===== config.mk =====
export PLATFORM = asap7
export DESIGN_NAME = mm_result_drain_ctrl_flat
export DESIGN_NICKNAME = d
export VERILOG_FILES = /design/src/rtl/mm_result_drain_ctrl_if.sv /design/src/rtl/mm_result_drain_ctrl.sv /design/src/flat_wrapper.sv
export SDC_FILE = /design/constraint.sdc
export NUM_CORES = 1
export LEC_CHECK = 0
export BUFFER_PORTS_ARGS = -buffer_cell BUFx4_ASAP7_75t_R
export CORE_AREA = 1 1 29.1 29.3
export CORNER = WC
export DETAILED_ROUTE_END_ITERATION = 7
export DIE_AREA = 0 0 30.1 30.3
export PLACE_DENSITY = 0.92
export SLEW_MARGIN = 20
export SYNTH_ARGS = -nofsm -noshare
export SYNTH_HDL_FRONTEND = slang
export SYNTH_SLANG_ARGS = --single-unit
export TNS_END_PERCENT = 5

===== constraint.sdc =====
# times in ps, capacitances in fF
create_clock -name clk -period 720 [get_ports clk]
set_input_delay 108 -clock clk [delete_from_list [all_inputs] [get_ports clk]]
set_output_delay 108 -clock clk [all_outputs]
set_load 0.5 [all_outputs]

===== src/rtl/mm_result_drain_ctrl_if.sv =====
// CCI-P c1Tx-style write request channel between the result drain controller
// and the host write path; wr_alm_full flows back as the only flow control.
interface mm_result_drain_ctrl_if #(
  parameter int ADDR_W = 42
);
  logic              wr_alm_full;
  logic              wr_valid;
  logic [ADDR_W-1:0] wr_addr;
  logic [511:0]      wr_data;

  modport master (input wr_alm_full, output wr_valid, output wr_addr, output wr_data);
  modport slave  (output wr_alm_full, input wr_valid, input wr_addr, input wr_data);
endinterface


===== src/rtl/mm_result_drain_ctrl.sv =====
// Sequences one Multi_top matrix-multiply job, drains the z result RAM into
// 512-bit lines for host write-back, then writes a status/flag line.
module mm_result_drain_ctrl #(
  parameter int Z_DEPTH        = 64,
  parameter int WORDS_PER_LINE = 16,
  parameter int ADDR_W         = 42,
  parameter int TIMEOUT        = 65535,
  localparam int ZA_W          = $clog2(Z_DEPTH)
) (
  input  logic                   clk,
  input  logic                   reset_n,
  input  logic                   go,
  input  logic [ADDR_W-1:0]      base_addr,
  output logic                   mm_start,
  input  logic                   mm_done,
  output logic [ZA_W-1:0]        z_rd_addr,
  input  logic [31:0]            z_dout,
  mm_result_drain_ctrl_if.master wr,
  output logic                   busy,
  output logic                   timeout_err
);

  localparam int NUM_LINES = Z_DEPTH / WORDS_PER_LINE;
  localparam int LINE_W    = $clog2(NUM_LINES + 1);
  localparam int RC_W      = $clog2(WORDS_PER_LINE + 1);

  typedef enum logic [2:0] {
    ST_IDLE   = 3'd0,
    ST_START  = 3'd1,
    ST_WAIT   = 3'd2,
    ST_READ   = 3'd3,
    ST_WRITE  = 3'd4,
    ST_FLAG   = 3'd5,
    ST_FINISH = 3'd6
  } state_t;

  state_t              state_r, state_s;
  logic                mm_start_r, mm_start_s;
  logic                wr_valid_r, wr_valid_s;
  logic [ADDR_W-1:0]   wr_addr_r, wr_addr_s;
  logic [511:0]        wr_data_r, wr_data_s;
  logic                busy_r, busy_s;
  logic                timeout_err_r, timeout_err_s;
  logic [ZA_W-1:0]     z_rd_addr_r, z_rd_addr_s;
  logic [15:0]         wdog_r, wdog_s, wdog_inc_s;
  logic [RC_W-1:0]     rd_cnt_r, rd_cnt_s;
  logic [LINE_W-1:0]   line_idx_r, line_idx_s;
  logic [ADDR_W-1:0]   base_r, base_s;

  // Flag line layout: [63:0] completion kind, [95:64] lines written, [127:96] watchdog.
  function automatic logic [511:0] flag_line(input logic [63:0] kind,
                                             input logic [31:0] lines,
                                             input logic [15:0] wdog);
    flag_line = {384'd0, 16'd0, wdog, lines, kind};
  endfunction

  // Next-state and next-output computation for the job sequencer.
  always_comb begin
    state_s       = state_r;
    mm_start_s    = 1'b0;
    wr_valid_s    = 1'b0;
    wr_addr_s     = wr_addr_r;
    wr_data_s     = wr_data_r;
    busy_s        = busy_r;
    timeout_err_s = timeout_err_r;
    z_rd_addr_s   = z_rd_addr_r;
    wdog_s        = wdog_r;
    rd_cnt_s      = rd_cnt_r;
    line_idx_s    = line_idx_r;
    base_s        = base_r;
    wdog_inc_s    = wdog_r + 16'd1;

    case (state_r)
      ST_IDLE: begin
        if (go) begin
          base_s        = base_addr;
          timeout_err_s = 1'b0;
          busy_s        = 1'b1;
          mm_start_s    = 1'b1;
          state_s       = ST_START;
        end else begin
          state_s = ST_IDLE;
        end
      end

      ST_START: begin
        wdog_s  = 16'd0;
        state_s = ST_WAIT;
      end

      ST_WAIT: begin
        wdog_s = wdog_inc_s;
        // A done arriving on the expiry cycle still takes the normal path.
        if (mm_done) begin
          line_idx_s  = {LINE_W{1'b0}};
          rd_cnt_s    = {RC_W{1'b0}};
          z_rd_addr_s = {ZA_W{1'b0}};
          state_s     = ST_READ;
        end else if (wdog_inc_s == 16'(TIMEOUT)) begin
          timeout_err_s = 1'b1;
          wr_data_s     = flag_line(64'd2, 32'd0, wdog_inc_s);
          state_s       = ST_FLAG;
        end else begin
          state_s = ST_WAIT;
        end
      end

      ST_READ: begin
        // RAM data lags the address by one cycle, so word k lands while rd_cnt is k+1.
        for (int k = 0; k < WORDS_PER_LINE; k++) begin
          wr_data_s[32*k +: 32] = (rd_cnt_r == RC_W'(k + 1)) ? z_dout : wr_data_r[32*k +: 32];
        end
        if (rd_cnt_r < RC_W'(WORDS_PER_LINE - 1)) begin
          z_rd_addr_s = z_rd_addr_r + ZA_W'(1);
        end else begin
          z_rd_addr_s = z_rd_addr_r;
        end
        if (rd_cnt_r == RC_W'(WORDS_PER_LINE)) begin
          rd_cnt_s = {RC_W{1'b0}};
          state_s  = ST_WRITE;
        end else begin
          rd_cnt_s = rd_cnt_r + RC_W'(1);
          state_s  = ST_READ;
        end
      end

      ST_WRITE: begin
        if (wr_valid_r) begin
          line_idx_s = line_idx_r + LINE_W'(1);
          if (line_idx_r == LINE_W'(NUM_LINES - 1)) begin
            wr_data_s = flag_line(64'd1, 32'(line_idx_s), wdog_r);
            state_s   = ST_FLAG;
          end else begin
            z_rd_addr_s = z_rd_addr_r + ZA_W'(1);
            rd_cnt_s    = {RC_W{1'b0}};
            state_s     = ST_READ;
          end
        end else if (!wr.wr_alm_full) begin
          wr_valid_s = 1'b1;
          wr_addr_s  = base_r + ADDR_W'(1) + ADDR_W'(line_idx_r);
        end else begin
          wr_valid_s = 1'b0;
        end
      end

      ST_FLAG: begin
        if (wr_valid_r) begin
          state_s = ST_FINISH;
        end else if (!wr.wr_alm_full) begin
          wr_valid_s = 1'b1;
          wr_addr_s  = base_r;
        end else begin
          wr_valid_s = 1'b0;
        end
      end

      ST_FINISH: begin
        busy_s      = 1'b0;
        z_rd_addr_s = {ZA_W{1'b0}};
        state_s     = ST_IDLE;
      end

      default: begin
        state_s = ST_IDLE;
      end
    endcase
  end

  // State and output registers; reset aborts any job in flight.
  always_ff @(posedge clk or negedge reset_n) begin
    if (!reset_n) begin
      state_r       <= ST_IDLE;
      mm_start_r    <= 1'b0;
      wr_valid_r    <= 1'b0;
      wr_addr_r     <= {ADDR_W{1'b0}};
      wr_data_r     <= 512'd0;
      busy_r        <= 1'b0;
      timeout_err_r <= 1'b0;
      z_rd_addr_r   <= {ZA_W{1'b0}};
      wdog_r        <= 16'd0;
      rd_cnt_r      <= {RC_W{1'b0}};
      line_idx_r    <= {LINE_W{1'b0}};
      base_r        <= {ADDR_W{1'b0}};
    end else begin
      state_r       <= state_s;
      mm_start_r    <= mm_start_s;
      wr_valid_r    <= wr_valid_s;
      wr_addr_r     <= wr_addr_s;
      wr_data_r     <= wr_data_s;
      busy_r        <= busy_s;
      timeout_err_r <= timeout_err_s;
      z_rd_addr_r   <= z_rd_addr_s;
      wdog_r        <= wdog_s;
      rd_cnt_r      <= rd_cnt_s;
      line_idx_r    <= line_idx_s;
      base_r        <= base_s;
    end
  end

  assign mm_start    = mm_start_r;
  assign wr.wr_valid = wr_valid_r;
  assign wr.wr_addr  = wr_addr_r;
  assign wr.wr_data  = wr_data_r;
  assign busy        = busy_r;
  assign timeout_err = timeout_err_r;
  assign z_rd_addr   = z_rd_addr_r;

endmodule


===== src/flat_wrapper.sv =====
// flat-port wrapper written by rule: the top's interface ports become plain ports
module mm_result_drain_ctrl_flat 
#(
  parameter int Z_DEPTH        = 64,
  parameter int WORDS_PER_LINE = 16,
  parameter int ADDR_W         = 42,
  parameter int TIMEOUT        = 65535,
  localparam int ZA_W          = $clog2(Z_DEPTH)
)
  (clk, reset_n, go, base_addr, mm_start, mm_done, z_rd_addr, z_dout, busy, timeout_err, wr_wr_alm_full, wr_wr_valid, wr_wr_addr, wr_wr_data);
  mm_result_drain_ctrl_if #(.ADDR_W(ADDR_W)) wr_i ();
  input  logic clk;
  input  logic reset_n;
  input  logic go;
  input  logic [ADDR_W-1:0] base_addr;
  output logic mm_start;
  input  logic mm_done;
  output logic [ZA_W-1:0] z_rd_addr;
  input  logic [31:0] z_dout;
  output logic busy;
  output logic timeout_err;
  input wire logic [$bits(wr_i.wr_alm_full)-1:0] wr_wr_alm_full;
  output wire logic [$bits(wr_i.wr_valid)-1:0] wr_wr_valid;
  output wire logic [$bits(wr_i.wr_addr)-1:0] wr_wr_addr;
  output wire logic [$bits(wr_i.wr_data)-1:0] wr_wr_data;
  assign wr_i.wr_alm_full = wr_wr_alm_full;
  assign wr_wr_valid = wr_i.wr_valid;
  assign wr_wr_addr = wr_i.wr_addr;
  assign wr_wr_data = wr_i.wr_data;
  mm_result_drain_ctrl #(.Z_DEPTH(Z_DEPTH), .WORDS_PER_LINE(WORDS_PER_LINE), .ADDR_W(ADDR_W), .TIMEOUT(TIMEOUT)) u_core (.clk(clk), .reset_n(reset_n), .go(go), .base_addr(base_addr), .mm_start(mm_start), .mm_done(mm_done), .z_rd_addr(z_rd_addr), .z_dout(z_dout), .wr(wr_i), .busy(busy), .timeout_err(timeout_err));
endmodule

==> results of run 1 <==
## flip-flops by register name (all words and copies together) (netlist names)
signal	count
u_core.base_r	42
u_core.busy	1
u_core.line_idx_r	3
u_core.mm_start	1
u_core.rd_cnt_r	5
u_core.state_r	3
u_core.timeout_err	1
u_core.wdog_r	16
u_core.wr.wr_addr	42
u_core.wr.wr_data	512
u_core.wr.wr_valid	1
u_core.z_rd_addr	6
## area by class of cell
cell class | instances | area, µm² | area share, %
flip-flops and latches | 633 | 240.0 | 44.72
multi-input cells | 1511 | 147.8 | 27.55
inverters | 603 | 26.39 | 4.919
repair buffers | 713 | 72.26 | 13.47
well taps | 261 | 7.611 | 1.419
clock buffers | 53 | 13.76 | 2.565
tie cells | 633 | 27.69 | 5.160
clock inverters | 10 | 1.050 | 0.1957
## per-stage QoR
step                      utilization [%]  setup WS (ps)  std cells  power (W)
final                               68.18          16.42       4417   0.004576
after global routing                68.18          6.900       4417   0.004688
after CTS                           68.05          16.73       4411   0.004526
after detailed placement            66.15          23.69       4346   0.003924
after global placement              66.15          27.59       4346   0.003880
after floorplan                         -          58.94       3756   0.003137
## routing by layer
layer / GRT usage, % / vias to the layer above / share of wire, %
M1: - / 11450 / -
M2: 37.83 / 18620 / 26
M3: 34.03 / 4658 / 48
M4: 8.011 / 590 / 21
M5: 4.012 / 12 / 4.2
M6: 0 / 0 / 0.045
M7: 0 / - / 0
## worst reg2reg max path, stage delays in order, from the launching register on
cell	delay, ps
DFFASRHQNx1	132
OR4x1	76
OR5x1	73
OR5x1	74
OR4x1	103
OR3x1	147
AO32x1	82
## power groups by stage
| stage | clock network [W] | registers (W) | logic, W |
|---|---|---|---|
| 2_1_floorplan | 0 | 0.00150 | 0.00163 |
| 3_3_place_gp | 0 | 0.00152 | 0.00236 |
| 3_5_place_dp | 0 | 0.00153 | 0.00239 |
| 4_1_cts | 0.000603 | 0.00152 | 0.00241 |
| 5_1_grt | 0.000627 | 0.00154 | 0.00253 |
| 6_report | 0.000608 | 0.00152 | 0.00245 |
## worst min path at each step
stage	start	endpoint	slack, ps	cells after the start
final	base_addr[33]	u_core.base_r[33]	12	2
after global routing	base_addr[22]	u_core.base_r[22]	4	2
after CTS	reset_n	u_core.wr.wr_data[251]	1	2
after detailed placement	u_core.wr.wr_data[107]	u_core.wr.wr_data[107]	84	1
after global placement	u_core.wr.wr_addr[3]	u_core.wr.wr_addr[3]	83	1
after floorplan	u_core.wr.wr_addr[3]	u_core.wr.wr_addr[3]	79	1
## layout by cell type (no fill, tap or decap), types with 33 or more instances in the layout
| master | Yosys | final |
|---|---|---|
| BUFx16f | 0 | 33 |
| BUFx4 | 0 | 641 |
| AND2x2 | 113 | 113 |
| AO21x2 | 141 | 149 |
| INVx1 | 603 | 602 |
| AO21x1 | 361 | 353 |
| DFFASRHQNx1 | 633 | 633 |
| NOR2x1 | 63 | 63 |
| NAND2x1 | 55 | 55 |
| OR3x1 | 51 | 51 |
| AO32x1 | 141 | 141 |
| BUFx2 | 276 | 51 |
| AND3x1 | 362 | 362 |
| TIEHIx1 | 1 | 633 |
## cells by family (layout without fill, tap and decap cells)
| kind of cell | Yosys count | count (layout) | synth area share (%) |
|---|---|---|---|
| buffers and inverters | 979 | 1379 | 12.70 |
| AOI/OAI and AO/OA | 747 | 747 | 17.21 |
| and+or+nand+nor | 729 | 729 | 14.76 |
| DFF | 633 | 633 | 54.04 |
| xor gates and xnor gates | 33 | 33 | 1.195 |
| adders and majority gates | 2 | 2 | 0.09193 |
| other | 1 | 633 | 0.009850 |
## what timing repair did
item | 4_1_cts | 5_1_grt
hold endpoints to repair | 61 | 2
hold buffers | 2 | 1
gates resized for setup | 0 | 2
setup buffers | 0 | 0
setup endpoints to repair | 0 | 52
==> metrics.md, run 1 <==
| Metric | Value |
|---|---|
| Crit path DAT | 823 ps |
| WL per Instance | 3.010 µm |
| # diodes | 0 |
| GRT overflow | 0 |
| CP endpoint kind | register |
| Slowest-stage cell, CP | OR3x1 |
| Maximum vdd drop | 3.705 mV |
| Cell Rows | 104 |
| Starting DRT DRC Count | 1,118 |
| Clock Path Buffers | 3 |
| Share of layout cells above drive strength 1 | 27.17% |
| First drt pass iteration count | 6 |
| First-pass GRT wire length | 18,970 µm |
| Pleak | 5799 nW |
| Chip Width | 30.10 µm |
| Critical path required time | 839 ps |
| Largest area contributor in the netlist | DFFASRHQNx1 |
| Net Sw Frac | 36.84% |
| Detail Route Antenna Nets | 0 |
| Mapped Avg Cell Area | 0.1421 µm² |
| Fill count | 3,497 |
| Worst clock skew | 12.17 ps |
| Post-Route WL | 13,290 µm |
| Die ar. | 912.0 µm² |
| Pins Over Slew Limit | 0 |
| Sequential fraction of the synthesis area | 54.04% |
| Ports | 643 |
| Vias in the first global route | 30,350 |
| End of the worst register-to-register path | u_core.wr.wr_data[172] |
| Startpoint Class | register |
| Switching power | 0.001686 W |
| M4 wire len | 2853 µm |
| Remaining DRCs | 0 |
| M2 wire length | 3492 µm |
| Final Hold Viols | 0 |
| CTS buffer count | 36 |
| Post-route minimum period | 703.6 ps |
| Clock Tree Root | BUFx8 |
| Main area contributors after synthesis | DFFASRHQNx1 (54%), AND3x1 (7.1%), AO21x1 (7.1%) |
| # port buffers | 642 |
| Layout area overhead | 20.82% |
| R2r setup slk | 16 ps |
| Post-synth top area share | 54.04% |
| Sequential share of power | 33.2% |
| Critical-path cell list | OR4x1 > OR5x1 > OR5x1 > OR4x1 > OR3x1 > AO32x1 |
| Post-Syn Area | 444.1 µm² |
| Final instance area | 536.5 µm² |
| Max-Cap Viols | 0 |
| Async S/R FF share, synth | 100.0% |
| M3 WL | 6386 µm |
| Tcrit/Tclk final | 97.72% |
| Internal | 0.002885 W |
| Reg2Reg Depth | 6 |
| Crit Path Max Fanout | 24 |
| HPWL Detailed | 9263 µm |
| Yosys cell types | 38 |
| Die Span Y | 30.30 µm |
| Ys Warns | 1 |
| Pin count of the biggest net entering global routing | 98 |
| GPL Wtd Cong | 0.6004 |
| End of the critical path | u_core.wr.wr_data[172] |
| WP depth | 6 |
| Worst-Margin Slew | 260.4 ps |
| Relative slew slack | 18.62% |
| Yosys reg bits | 633 |
| Fmax | 1421 MHz |
| Commonest cells post-synth | DFFASRHQNx1 (633), INVx1 (603), AND3x1 (362), AO21x1 (361), BUFx2 (276) |
| Clock Sinks | 633 |
| Power Density | 8529 mW/mm² |
| Vias | 35,330 |
| H-Tree Level Count | 2 |
| Skew-Pair Late Insertion Delay | 135 ps |
| Clock network power share | 13.3% |
| CP startpoint | u_core.wdog_r[8] |
| Family with the most delay on the worst path | simple AND/OR/NAND/NOR gates |
| Core Region | 787.0 µm² |
| Kind of critical path | register to register |
| Setup_tns | 0 ps |
| Worst path bufs/invs | 0 |
| Status | finished clean |
| R2r startpoint | u_core.wdog_r[8] |
| Cell with the most instances after synthesis | DFFASRHQNx1 |
| CP max stage delay | 144 ps |
| Gr usage total | 16.96% |
| Vias per cell | 7.998 |
| Hold crit path type | input port to register |
| Starting density of the core | 56.43% |
| RSZ-0062 raised after global routing | no |
| # setup viols final | 0 |
| Gate power share | 53.5% |
| CTS tree | done |
| Net count, final | 4,212 |
| Clock transition at the registers of the reported paths | 24 ps |
| Post-synthesis cell count | 3,124 |
| Top FF cell, synth | DFFASRHQNx1 |
| Dpl cell area | 520.6 µm² |
| Hold WS | 12.00 ps |
(Power assumes the default switching activity.)
==> inputs of run 2 (changes only) <==
Settings changed: PLACE_DENSITY 0.92 to unset, PLACE_DENSITY_LB_ADDON set to 0.2.
==> metrics.md, run 2 (synthesis results as in run 1) <==
| Metric | Value |
|---|---|
| Kind of critical path | register to register (unchanged) |
| Final Hold Viols | 0 (unchanged) |
| Sequential share of power | 33.2% (about the same) |
| Maximum vdd drop | 2.972 mV (was 3.705 mV) |
| Final Power | 0.004551 W (was 0.004576 W) |
| # diodes | 0 (unchanged) |
| RSZ-0062 raised after global routing | no (unchanged) |
| Vias | 34,600 (was 35,330) |
| Slowest-stage cell, CP | OR4x2 (was OR3x1) |
| Fill count | 4,138 (was 3,497) |
| Worst Hold Launch | base_addr[16] (was base_addr[33]) |
| Critical-path cell list | AND2x2 > FAx1 > INVx1 > FAx1 > INVx1 > OR4x1 > OR3x1 > OR4x2 > OAI21x1 > AO31x2 (was OR4x1 > OR5x1 > OR5x1 > OR4x1 > OR3x1 > AO32x1) |
| Critical path required time | 823 ps (was 839 ps) |
| Startpoint Class | register (unchanged) |
| First drt pass iteration count | 6 (unchanged) |
| Gate power share | 53.4% (was 53.5%) |
| Post-CTS setup buffers | 0 (unchanged) |
| Core Region | 787.0 µm² (unchanged) |
| Starting density of the core | 56.43% (unchanged) |
| Detail Route Antenna Nets | 0 (unchanged) |
| CP endpoint kind | register (unchanged) |
| Pin count of the biggest net entering global routing | 98 (unchanged) |
| Crit path DAT | 799 ps (was 823 ps) |
| Ports | 643 (unchanged) |
| Tcrit/Tclk final | 96.70% (was 97.72%) |
| Power Density | 8461 mW/mm² (was 8529 mW/mm²) |
| CTS tree | done (unchanged) |
| FF/Latch Area | 240.0 µm² (unchanged) |
| Worst path bufs/invs | 2 (was 0) |
| Skew-Pair Late Insertion Delay | 138 ps (was 135 ps) |
| Net Sw Frac | 36.42% (was 36.84%) |
| Worst clock skew | 14.33 ps (was 12.17 ps) |
| Post-route minimum period | 696.2 ps (was 703.6 ps) |
| Crit Path Max Fanout | 14 (was 24) |
| Dpl cell area | 520.5 µm² (was 520.6 µm²) |
| GRT overflow | 0 (unchanged) |
| Internal | 0.002888 W (was 0.002885 W) |
| Setup_tns | 0 ps (unchanged) |
| Switching power | 0.001658 W (was 0.001686 W) |
| Status | finished clean (unchanged) |
| # port buffers | 642 (unchanged) |
| Fmax | 1436 MHz (was 1421 MHz) |
| Max reg flops | 512 (unchanged) |
| Clock transition at the registers of the reported paths | 26 ps (was 24 ps) |
| Pins Over Slew Limit | 0 (unchanged) |
| Family with the most delay on the worst path | simple AND/OR/NAND/NOR gates (unchanged) |
| Pleak | 5836 nW (was 5799 nW) |
| First-pass GRT wire length | 18,530 µm (was 18,970 µm) |
| Cell Rows | 104 (unchanged) |
| CP startpoint | u_core.base_r[0] (was u_core.wdog_r[8]) |
| Chip Width | 30.10 µm (unchanged) |
| Gr usage total | 16.61% (was 16.96%) |
| HPWL Detailed | 9179 µm (was 9263 µm) |
| Die ar. | 912.0 µm² (unchanged) |
| Worst-Margin Slew | 245.8 ps (was 260.4 ps) |
| CTS buffer count | 37 (was 36) |
| Layout area overhead | 21.13% (was 20.82%) |
| Multi-input logic area | 147.8 µm² (unchanged) |
| Relative slew slack | 23.18% (was 18.62%) |
| Vias in the first global route | 28,910 (was 30,350) |
| Clock Tree Root | BUFx8 (unchanged) |
| GPL Wtd Cong | 0.5911 (was 0.6004) |
| Clock network power share | 13.4% (was 13.3%) |
| Final instance area | 537.9 µm² (was 536.5 µm²) |
| R2r startpoint | u_core.base_r[0] (was u_core.wdog_r[8]) |
| Net count, final | 4,221 (was 4,212) |
| Post-Route WL | 13,040 µm (was 13,290 µm) |
| Starting DRT DRC Count | 1,292 (was 1,118) |
| Most frequent cells in the layout | BUFx4 (641), DFFASRHQNx1 (633), TIEHIx1 (633) (unchanged) |
| # setup viols final | 0 (unchanged) |
| Place WS | 23.74 ps (was 23.69 ps) |
| Hold crit path type | input port to register (unchanged) |
| Remaining DRCs | 0 (unchanged) |
| Max-Cap Viols | 0 (unchanged) |
| Vias per cell | 7.822 (was 7.998) |
| Commonest non-fill, non-tap cell in the layout | BUFx4 (unchanged) |
| Setup ws final | 23.78 ps (was 16.42 ps) |
| CP max stage delay | 118 ps (was 144 ps) |
| Clock Sinks | 633 (unchanged) |
| Share of layout cells above drive strength 1 | 27.27% (was 27.17%) |
| Clock Path Buffers | 3 (unchanged) |
| H-Tree Level Count | 2 (unchanged) |
| Die Span Y | 30.30 µm (unchanged) |
| WL per Instance | 2.947 µm (was 3.010 µm) |
-- run 2: cell count changes in the layout (fill, tap and decap cells not counted), moves of 2 or more --
cell and change:
INVx3 -2, BUFx6f -3, INVx8 -2, BUFx3 +4, BUFx8 +4, BUFx16f +2
BUFx2 +2
-- run 2: metal layers --
layer	GRT usage, %	vias to the layer above	wire [µm]
M1	-	11460	-
M2	39.90	18750	4025
M3	32.45	3904	6173
M4	6.929	467	2427
M5	3.068	8	401
M6	0	0	8
M7	0.006047	-	0
-- run 2: worst register-to-register path, stage delays in order (launching register included) --
cell and delay [ps]:
DFFASRHQNx1 109, AND2x2 46, FAx1 30, INVx1 28, FAx1 48, INVx1 24, OR4x1 79, OR3x1 103
OR4x2 122, OAI21x1 38, AO31x2 36
-- run 2: repair_timing --
action / 4_1_cts / 5_1_grt
hold buffers: 2 / 1
hold endpoints to repair: 55 / 3
resized for setup: 0 / 1
setup endpoints to repair: 0 / 5
-- run 2: worst paths after layout --
| check | slack, ps | endpoint | cells past startpoint |
|---|---|---|---|
| max in group asynchronous | 424 | u_core.wr.wr_data[503] | 6 |
| hold reg to reg | 84 | u_core.wr.wr_data[0] | 1 |
| setup / recovery | 24 | u_core.wr.wr_addr[33] | 10 |
| min in group asynchronous | 25 | u_core.wr.wr_data[96] | 3 |
| hold / removal | 10 | u_core.base_r[16] | 2 |
| setup reg to reg | 24 | u_core.wr.wr_addr[33] | 10 |
-- run 2: power by group through the flow --
stage	sequential [W]	clock [W]	combinational (W)
4_1_cts	0.00151	0.000605	0.00240
6_report	0.00151	0.000609	0.00243
5_1_grt	0.00153	0.000629	0.00252
2_1_floorplan	0.00150	0	0.00163
3_5_place_dp	0.00153	0	0.00239
3_3_place_gp	0.00152	0	0.00237
-- run 2: final cells by class --
type / count / area share (%)
sequential: 633 / 44.61
multi-input combinational: 1511 / 27.48
timing repair buffer: 721 / 13.70
tie: 633 / 5.147
inverter: 603 / 4.906
clock buffer: 55 / 2.632
tap: 261 / 1.415
clock inverter: 6 / 0.1111
-- run 2: per-stage QoR --
step           cells  hold WS, ps  util, %
3_5_place_dp    4347        83.71    66.14
3_3_place_gp    4347        82.59    66.14
4_1_cts         4410        1.094    68.04
2_1_floorplan   3756        79.06        -
5_1_grt         4423        5.404    68.35
6_report        4423        10.45    68.35
